<file path="src/rtl/uart_tx_arbiter.sv">
// -----------------------------------------------------------------------------
// uart_tx_arbiter
//
// Shares one uart_send transmitter between NUM_REQ byte producers. A pending
// request is arbitrated in IDLE, the winner's byte is latched onto tx_payload,
// tx_start is pulsed for one cycle, and no further grant is issued until a
// full UART frame plus a guard gap has elapsed. uart_send has no busy flag,
// so this block owns the frame timing.
//
// Build option:
//   UART_TX_ARB_FIXED_PRIO_EN  defined   -> fixed priority, lowest set req wins
//                              undefined -> round-robin starting after last_grant
//
// Ports:
//   clk          in   system clock, rising edge
//   rst          in   synchronous active-high reset
//   req          in   [NUM_REQ-1:0] level request per requester
//   req_data     in   [8*NUM_REQ-1:0] byte lanes, lane i = bits [8i+7:8i]
//   grant        out  [NUM_REQ-1:0] one-hot one-cycle pulse, lane's byte taken
//   tx_start     out  one-cycle start pulse to uart_send
//   tx_payload   out  [7:0] latched byte, stable from grant to next grant
//   busy         out  high from grant cycle through the end of the guard gap
//   dbg_state_o  out  [1:0] FSM state (0 IDLE, 1 LAUNCH, 2 WAIT)
//
// Handshake: a requester holds req high and its lane stable until it sees
// its grant bit. The byte is captured at the edge that raises grant. req
// still high after grant means another byte is pending; it is only looked at
// again once the FSM is back in IDLE. Dropping req before grant withdraws it.
// -----------------------------------------------------------------------------
module uart_tx_arbiter #(
    parameter int NUM_REQ      = 2,
    parameter int CLKS_PER_BIT = 104,
    parameter int FRAME_BITS   = 10,
    parameter int GUARD_CYCLES = 2
) (
    input  logic                   clk,
    input  logic                   rst,
    input  logic [NUM_REQ-1:0]     req,
    input  logic [8*NUM_REQ-1:0]   req_data,
    output logic [NUM_REQ-1:0]     grant,
    output logic                   tx_start,
    output logic [7:0]             tx_payload,
    output logic                   busy,
    output logic [1:0]             dbg_state_o
);

    localparam int FRAME_WIN = CLKS_PER_BIT * FRAME_BITS + GUARD_CYCLES;
    localparam int CW        = $clog2(FRAME_WIN);
    localparam int IW        = $clog2(NUM_REQ);

    localparam logic [CW-1:0] CNT_LAST = CW'(FRAME_WIN - 1);
    localparam logic [IW-1:0] LAST_RST = IW'(NUM_REQ - 1);

    typedef enum logic [1:0] {
        IDLE   = 2'd0,
        LAUNCH = 2'd1,
        WAIT   = 2'd2
    } state_t;

    state_t               state_q, state_d;
    logic [CW-1:0]        cnt_q, cnt_d;
    logic [IW-1:0]        last_q, last_d;
    logic [NUM_REQ-1:0]   grant_q, grant_d;
    logic                 tx_start_q, tx_start_d;
    logic [7:0]           payload_q, payload_d;
    logic                 busy_q, busy_d;

    // Arbitration result, valid whenever win_found is high.
    logic                 win_found;
    logic [IW-1:0]        win_idx;
    logic [IW-1:0]        cand_idx;
    logic [NUM_REQ-1:0]   win_onehot;
    logic [7:0]           win_data;

    always_comb begin
        win_found = 1'b0;
        win_idx   = last_q;
        cand_idx  = last_q;
`ifdef UART_TX_ARB_FIXED_PRIO_EN
        // Scan downward so the lowest set index is the last one written.
        for (int i = NUM_REQ - 1; i >= 0; i--) begin
            if (req[i]) begin
                win_found = 1'b1;
                win_idx   = IW'(i);
            end
        end
`else
        // Search upward from last_grant+1, wrapping; last_grant itself is
        // checked last so a lone requester is still re-granted.
        for (int k = 1; k <= NUM_REQ; k++) begin
            cand_idx = IW'((int'(last_q) + k) % NUM_REQ);
            if (!win_found && req[cand_idx]) begin
                win_found = 1'b1;
                win_idx   = cand_idx;
            end
        end
`endif
        win_onehot = NUM_REQ'(1) << win_idx;
        win_data   = req_data[int'(win_idx) * 8 +: 8];
    end

    always_comb begin
        state_d    = state_q;
        cnt_d      = cnt_q;
        last_d     = last_q;
        grant_d    = '0;
        tx_start_d = 1'b0;
        payload_d  = payload_q;
        busy_d     = busy_q;

        case (state_q)
            IDLE: begin
                busy_d = 1'b0;
                if (win_found) begin
                    grant_d   = win_onehot;
                    payload_d = win_data;
                    last_d    = win_idx;
                    busy_d    = 1'b1;
                    state_d   = LAUNCH;
                end
            end
            LAUNCH: begin
                tx_start_d = 1'b1;
                cnt_d      = '0;
                state_d    = WAIT;
            end
            WAIT: begin
                // Counter is 0 in the tx_start cycle; the window closes after
                // FRAME_WIN cycles counted from there.
                cnt_d = cnt_q + CW'(1);
                if (cnt_q == CNT_LAST) begin
                    cnt_d   = '0;
                    busy_d  = 1'b0;
                    state_d = IDLE;
                end
            end
            default: begin
                state_d = IDLE;
                busy_d  = 1'b0;
                cnt_d   = '0;
            end
        endcase
    end

    always_ff @(posedge clk) begin
        if (rst) begin
            state_q    <= IDLE;
            cnt_q      <= '0;
            last_q     <= LAST_RST;
            grant_q    <= '0;
            tx_start_q <= 1'b0;
            payload_q  <= 8'h00;
            busy_q     <= 1'b0;
        end else begin
            state_q    <= state_d;
            cnt_q      <= cnt_d;
            last_q     <= last_d;
            grant_q    <= grant_d;
            tx_start_q <= tx_start_d;
            payload_q  <= payload_d;
            busy_q     <= busy_d;
        end
    end

    assign grant       = grant_q;
    assign tx_start    = tx_start_q;
    assign tx_payload  = payload_q;
    assign busy        = busy_q;
    assign dbg_state_o = state_q;

endmodule

</file>
<file path="config.mk">
export PLATFORM = ihp-sg13g2
export DESIGN_NAME = uart_tx_arbiter
export DESIGN_NICKNAME = d
export VERILOG_FILES = /design/src/rtl/uart_tx_arbiter.sv
export SDC_FILE = /design/constraint.sdc
export NUM_CORES = 1
export LEC_CHECK = 0
export BUFFER_PORTS_ARGS = -buffer_cell sg13g2_buf_2
export CORE_UTILIZATION = 35
export CTS_CLUSTER_SIZE = 6
export DETAILED_ROUTE_END_ITERATION = 6
export PLACE_DENSITY = 0.56
export RECOVER_POWER = 25
export SYNTH_ARGS = -nofsm -noshare
export SYNTH_HDL_FRONTEND = slang
export SYNTH_SLANG_ARGS = --single-unit
</file>
<file path="constraint.sdc">
create_clock -name clk -period 1.8 [get_ports clk]
set_input_delay 0.09 -clock clk [delete_from_list [all_inputs] [get_ports clk]]
set_output_delay 0.09 -clock clk [all_outputs]
set_load 0.01 [all_outputs]
</file>
==> results of run 1 <==
[worst max-delay path by stage]
stage | startpoint | to | slack [ns] | cells past startpoint
final | dbg_state_o[1] | cnt_q[9] | 0.76 | 5
after global routing | dbg_state_o[1] | cnt_q[9] | 0.63 | 5
after CTS | dbg_state_o[1] | cnt_q[9] | 0.74 | 5
after detailed placement | dbg_state_o[1] | cnt_q[9] | 0.76 | 5
after global placement | dbg_state_o[1] | cnt_q[9] | 0.75 | 5
after floorplan | cnt_q[0] | cnt_q[10] | 0.89 | 4
[layout make-up]
class / count / area, um2 / share of cell area
flip-flops and latches: 26 / 1270 / 0.409
multi-input cells: 116 / 1140 / 0.367
inverters: 13 / 70.8 / 0.0227
repair buffers: 43 / 354 / 0.114
clock inverters: 2 / 10.9 / 0.00350
clock buffers: 5 / 72.6 / 0.0233
tie cells: 26 / 189 / 0.0606
[flip-flops by register name, indices dropped and copies added, names as in the netlist]
| signal | cells |
|---|---|
| grant | 2 |
| dbg_state_o | 2 |
| busy | 1 |
| last_q | 1 |
| cnt_q | 11 |
| tx_payload | 8 |
| tx_start | 1 |
[worst max-delay path, stage by stage, from the launching register on]
cell and delay, ns:
dfrbpq_1 0.20, buf_1 0.18, buf_1 0.17, and4_1 0.20, nand3_1 0.09, a21oi_1 0.08
[logic make-up (layout without fill, tap and decap cells)]
logic type / Yosys count / after routing / synth area share
compound gates: 20 / 20 / 0.0773
xor+xnor: 7 / 7 / 0.0397
buf+inv: 21 / 63 / 0.0525
flops: 26 / 26 / 0.498
other cells: 1 / 26 / 0.00284
simple gates: 89 / 89 / 0.330
[per-layer routing]
| layer | GRT usage | vias to the layer above |
|---|---|---|
| Metal5 | 0 | - |
| Metal4 | 0 | 0 |
| Metal3 | 0.0759 | 9 |
| Metal2 | 0.126 | 519 |
| Metal1 | - | 687 |
[report_power, final]
| part | internal (mW) | switching, mW |
|---|---|---|
| Sequential | 0.850 | 0.0248 |
| Clock | 0.106 | 0.128 |
| Combinational | 0.0867 | 0.109 |
[placed cells by master (no fill, tap or decap), drive strengths merged, types with 2 or more instances in the layout]
master and count:
tiehi 26, o21ai 5, nand2 7, buf 48, nor3 19, a21oi 11, xnor2 3, or2 2
and3 10, nor2 22, nand2b 2, nor2b 5, inv 15, xor2 4, a221oi 2, nand3 6
nand4 3, and2 5, dfrbpq 26, and4 5
==> results.cfg, run 1 <==
[floorplanning]
die_x_um = 120
core-area_um2 = 7070
start_util = 0.362
dieArea_um2 = 14500
nWellTaps = 0
die_h_um = 120
top_level_ports = 34
rows = 22

[outcome]
status = complete, no violations

[place]
port_buffers = 33
dp_hpwl_mm = 3.78
routabilityCongestion = 0.504
dp.cells = 224
post_dp_cell_area_um2 = 3050
dp_slack_ns = 0.762

[worst_hold_path]
hold_depth = 2
hold_start = rst
hold_path.class = in -> reg
holdPathEnd = tx_payload[0]

[global_routing]
grt-ovfl-total = 0
grt_max_degree = 9
grt_pass1_vias = 1330
grt_pass1_wl_mm = 7.86
antenna_found_initial = 0
grt_usage = 0.0489

[route]
drt_wl_total_mm = 4.74
via_per_inst = 5.26
drtPass1Iterations = 4
wl_per_cell_um = 20.5
vias = 1215
drt_iter0_drc = 57
antenna_left = 0
metal2_length_mm = 2.73
highest_layer = Metal4
wl_metal3_mm = 1.97
drc = 0
metal4_length_um = 35

[logic_synthesis]
seq_area_frac_synth = 0.498
synthCells = 164
synth_ff_type = dfrbpq_1
synth-seq-cells = 26
synth_area_per_cell_um2 = 15.6
yosys-top-cells-count = dfrbpq_1 (26), nor2_1 (22), nor3_1 (19), inv_1 (13), a21oi_1 (11)
synth.area.top_cells = dfrbpq_1 (50%), nor3_1 (6.7%), nor2_1 (6.2%), and3_1 (5.0%), a21oi_1 (3.9%)
syn_area_um2 = 2560
synth_top_area_share = 0.498
synth.most_common_cell = dfrbpq_1
ys_types = 28
ys_warn_count = 1
synth_largest_area_cell = dfrbpq_1

[setup_path]
reg2reg_from = dbg_state_o[1]
start_kind = flip-flop
cp-end-kind = flip-flop
required_ns = 1.88
cp.arrival_ns = 1.12
criticalPathCategory = reg -> reg
reg2reg_depth = 5
rr_endpoint = cnt_q[9]
critPathMaxFanout = 8
reg2reg_slack_ns = 0.76

[clocking]
numCtsBuffers = 5
cts_setup_buffers = 0
root_buffer = buf_4
cts_num_sinks = 26
cts_resized = 0
clkTransAtPathRegs_ns = 0.05
cts_buffer_depth = 2
cts_tree = done
clk_latency_ns = 0.20
htree_levels = 2
cts_hold_buf = 0

[cells_and_area]
nets = 251
final_util = 0.441
final_cells = 231
syn_to_final_growth_pct = 21.7
fin_area_um2 = 3110
diodes = 0
final_layout_size_suffix_gt1_frac = 0.134
fillers = 451

[timing]
skew_ns = 0.00656
hold_viol = 0
fmax_mhz = 958
finalMaxSlewViolations = 0
worst_slack_ns = 0.756
rsz0062_at_grt = false
holdWs_ns = 0.0794
fin_crit_sh = 0.580
maxSlewHeadroom = 0.929
setup-tns-final_ns = 0
tightest_slew_ns = 0.178
setup_viol = 0
fin_crit_ns = 1.04
drv_fanout = 0

[job]
max_cap_violations = 0

[pwr]
peakVddDrop_uv = 1690
p_per_area_nw_per_um2 = 419
total_power_mw = 1.30
leakagePower_nw = 255
No activity file was read; power rests on OpenSTA's default activity.
==> inputs of run 2 (changes only) <==
==> constraint.sdc (replaced) <==
create_clock -name clk -period 1.02 [get_ports clk]
set_input_delay 0.051 -clock clk [delete_from_list [all_inputs] [get_ports clk]]
set_output_delay 0.051 -clock clk [all_outputs]
set_load 0.01 [all_outputs]
==> run 2 against run 1 <==
Compared with the run above: routed wire length up 0.89%; hold slack got worse by 0.038 ns; cell count is 3.5% higher; largest cell class unchanged.
==> results.cfg, run 2 (same netlist as run 1, synthesis figures left out) <==
[outcome]
status = complete, no violations

[floorplanning]
rows = 22
top_level_ports = 34
nWellTaps = 0
start_util = 0.362
dieArea_um2 = 14500
core-area_um2 = 7070
die_x_um = 120
die_h_um = 120

[clocking]
clkTransAtPathRegs_ns = 0.05
cts_setup_buffers = 0
numCtsBuffers = 5
cts_resized = 0
root_buffer = buf_4
cts_buffer_depth = 2
cts_hold_buf = 0
cts_tree = done
clk_latency_ns = 0.20
cts_num_sinks = 26
htree_levels = 2

[place]
port_buffers = 33
dp_slack_ns = 0.0630
post_dp_cell_area_um2 = 3110
routabilityCongestion = 0.494
dp_hpwl_mm = 3.76

[timing]
hold_viol = 0
fin_crit_ns = 0.967
fin_crit_sh = 0.948
rsz0062_at_grt = false
setup-tns-final_ns = 0
maxSlewHeadroom = 0.932
fmax_mhz = 1030
worst_slack_ns = 0.0527
tightest_slew_ns = 0.172
finalMaxSlewViolations = 0
holdWs_ns = 0.0418
skew_ns = 0.00696
drv_fanout = 0
setup_viol = 0

[cells_and_area]
final_util = 0.451
diodes = 0
layout_commonest_cell = buf_2
nets = 259
final_layout_size_suffix_gt1_frac = 0.167
syn_to_final_growth_pct = 24.6
fin_area_um2 = 3190
largest_reg_flops = 11
max_flop_register = cnt_q
layout_common_cells = buf_2 (32), dfrbpq_1 (26), tiehi (26)

[setup_path]
criticalPathCategory = reg -> reg
cp.arrival_ns = 1.04
start_kind = flip-flop
reg2reg_from = cnt_q[3]
critPathMaxFanout = 5
reg2reg_slack_ns = 0.05
required_ns = 1.10
cp-end-kind = flip-flop
cp-startpoint = cnt_q[3]

[route]
vias = 1227
wl_per_cell_um = 20.0
drt_iter0_drc = 39
via_per_inst = 5.13
drtPass1Iterations = 4
drt_wl_total_mm = 4.78
drc = 0
antenna_left = 0

[pwr]
peakVddDrop_uv = 6250
leakagePower_nw = 246
p_per_area_nw_per_um2 = 728

[global_routing]
grt-ovfl-total = 0
antenna_found_initial = 0
grt_max_degree = 9
grt_usage = 0.0485
grt_pass1_vias = 1258
grt_pass1_wl_mm = 7.73

[job]
max_cap_violations = 0

[worst_hold_path]
hold_path.class = in -> reg
hold_start = rst
[run 2: cell count changes in the layout (fill, tap and decap cells not counted), sizes merged]
cell	before	now
buf	48	56
[run 2: area by class of cell]
type | count | area [um2]
Inverter | 13 | 70.8
Sequential cell | 26 | 1270
Clock buffer | 5 | 72.6
Clock inverter | 2 | 10.9
Fill cell | 466 | 3880
Timing Repair Buffer | 51 | 428
Multi-Input combinational cell | 116 | 1140
Tie cell | 26 | 189
[run 2: worst paths after layout]
path	to	depth (start not counted)
hold reg to reg	tx_payload[5]	2
setup reg to reg	cnt_q[9]	4
hold / removal	tx_payload[7]	2
setup / recovery	cnt_q[9]	4
[run 2: metrics by stage]
| step | instances | total power [mW] |
|---|---|---|
| floorplan | 189 | 1.78 |
| global placement | 231 | 1.94 |
| detailed placement | 231 | 1.94 |
| CTS | 238 | 2.35 |
| global route | 239 | 2.43 |
| finish | 239 | 2.32 |
[run 2: worst max-delay path: stages (launching register included)]
cell	delay, ns
dfrbpq_1	0.23
and4_2	0.24
and4_1	0.20
nand3_1	0.10
a21oi_1	0.08
[run 2: metal layers]
layer / track usage / part of all wire / up-vias / wire (um)
Metal3: 0.0732 / 0.40 / 8 / 1920
Metal4: 0 / 0.0059 / 0 / 28
Metal5: 0 / 0 / - / 0
Metal2: 0.127 / 0.59 / 512 / 2830
Metal1: - / - / 707 / -
[run 2: where the power goes]
group / internal (mW) / total (mW) / switching (mW)
clock network: 0.187 / 0.415 / 0.227
registers: 1.50 / 1.54 / 0.0407
logic: 0.167 / 0.365 / 0.197
total: 1.85 / 2.32 / 0.465
==> inputs of run 3 (changes only) <==
--- a/config.mk
+++ b/config.mk
@@ -6,10 +6,10 @@
 export NUM_CORES = 1
 export LEC_CHECK = 0
 export BUFFER_PORTS_ARGS = -buffer_cell sg13g2_buf_2
-export CORE_UTILIZATION = 35
+export CORE_UTILIZATION = 40
 export CTS_CLUSTER_SIZE = 6
 export DETAILED_ROUTE_END_ITERATION = 6
-export PLACE_DENSITY = 0.56
+export PLACE_DENSITY = 0.62
 export RECOVER_POWER = 25
 export SYNTH_ARGS = -nofsm -noshare
 export SYNTH_HDL_FRONTEND = slang
==> run 3 against run 2 <==
Compared with the run above: critical path depth unchanged; die area down 9.0%; largest power group unchanged; clock skew fell by 0.00084 ns.
==> results.cfg, run 3 (same netlist as run 1, synthesis figures left out) <==
[global_routing]
grt_max_degree = 9
grt-ovfl-total = 0
grt_pass1_vias = 1302
antenna_found_initial = 0
grt_usage = 0.0531
grt_pass1_wl_mm = 7.68

[clocking]
cts_tree = done
clk_latency_ns = 0.20
cts_num_sinks = 26
clkTransAtPathRegs_ns = 0.05
root_buffer = buf_4
numCtsBuffers = 5
cts_buffer_depth = 2
htree_levels = 2
cts_hold_buf = 0

[worst_hold_path]
hold_path.class = in -> reg
holdPathEnd = grant[0]
hold_start = rst
hold_depth = 2

[timing]
fin_crit_sh = 0.933
fin_crit_ns = 0.952
finalMaxSlewViolations = 0
rsz0062_at_grt = false
skew_ns = 0.00612
setup-tns-final_ns = 0
setup_viol = 0
drv_fanout = 0
fmax_mhz = 1050
maxSlewHeadroom = 0.931
hold_viol = 0
worst_slack_ns = 0.0685
tightest_slew_ns = 0.174

[place]
routabilityCongestion = 0.465
post_dp_cell_area_um2 = 3100
port_buffers = 33
dp_slack_ns = 0.0675
dp.cells = 231
dp_hpwl_mm = 3.84

[route]
antenna_left = 0
drc = 0
vias = 1281
drt_iter0_drc = 49
drtPass1Iterations = 4
via_per_inst = 5.36
drt_wl_total_mm = 4.80
wl_per_cell_um = 20.1

[pwr]
p_per_area_nw_per_um2 = 727
peakVddDrop_uv = 5500
leakagePower_nw = 186

[floorplanning]
nWellTaps = 0
rows = 20
start_util = 0.425
die_h_um = 115
top_level_ports = 34
die_x_um = 115
core-area_um2 = 6020
dieArea_um2 = 13200

[cells_and_area]
largest_reg_flops = 11
final_layout_size_suffix_gt1_frac = 0.167
layout_commonest_cell = buf_2
fillers = 369
max_flop_register = cnt_q
nets = 259
final_util = 0.530
fin_area_um2 = 3200
seqCellArea_um2 = 1280
layout_common_cells = buf_2 (27), tiehi (26), buf_1 (24)
multi_input_area_um2 = 1150
diodes = 0
syn_to_final_growth_pct = 24.9
final_cells = 239

[setup_path]
criticalPathCategory = reg -> reg
max_stage_delay_ns = 0.22
cpMaxStageDelayCell = or4_1
reg2reg_from = cnt_q[0]
reg2reg_slack_ns = 0.07
rr_endpoint = cnt_q[10]
cp.arrival_ns = 1.03
start_kind = flip-flop
reg2reg_depth = 4
cp-end-kind = flip-flop
crit_chain = nor2b_2 > and4_1 > a221oi_1 > or4_1
required_ns = 1.09
cp-startpoint = cnt_q[0]
critPathMaxFanout = 5

[outcome]
status = complete, no violations

[job]
max_cap_violations = 0
## run 3: critical path: cells and delay by family (launching register included)
| family | cells | cell delay, ns |
|---|---|---|
| AND/OR/NAND/NOR | 3 | 0.52 |
| flip-flops | 1 | 0.21 |
| AO/OA/AOI/OAI | 1 | 0.09 |
## run 3: routing by layer
metal	GRT usage	wire length, um	vias up
Metal5	0	4	-
Metal4	0	111	2
Metal3	0.0765	1850	38
Metal2	0.144	2830	533
Metal1	-	-	708
## run 3: area by class of cell
type                    count  area share
clock buffers               5      0.0227
clock inverters             2     0.00341
inverters                  13      0.0221
multi-input cells         116       0.361
flip-flops and latches     26       0.400
tie cells                  26      0.0591
repair buffers             51       0.131
## run 3: timing repair
item | CTS | global route
setup buffers | 0 | 1
endpoints found under the setup margin | 0 | 7
gates resized for setup | 0 | 7
## run 3: how the worst max path moves through the flow
| stage | to | slack, ns | cells after the start |
|---|---|---|---|
| floorplan | cnt_q[10] | 0.11 | 4 |
| CTS | cnt_q[10] | 0.04 | 4 |
| global placement | busy | 0.07 | 4 |
| global route | cnt_q[10] | 0.0003 | 4 |
| detailed placement | cnt_q[9] | 0.07 | 4 |
| finish | cnt_q[10] | 0.07 | 4 |
## run 3: power by group
group          switching (mW)  internal [mW]
Sequential             0.0436           1.50
Clock                   0.217          0.187
Combinational           0.201          0.171
## run 3: per-stage QoR
stage,power [mW],hold slack (ns)
after floorplan,1.78,0.174
after global placement,1.92,0.227
after detailed placement,1.93,0.234
after CTS,2.34,0.0211
after global routing,2.43,0.0250
final,2.32,0.0314
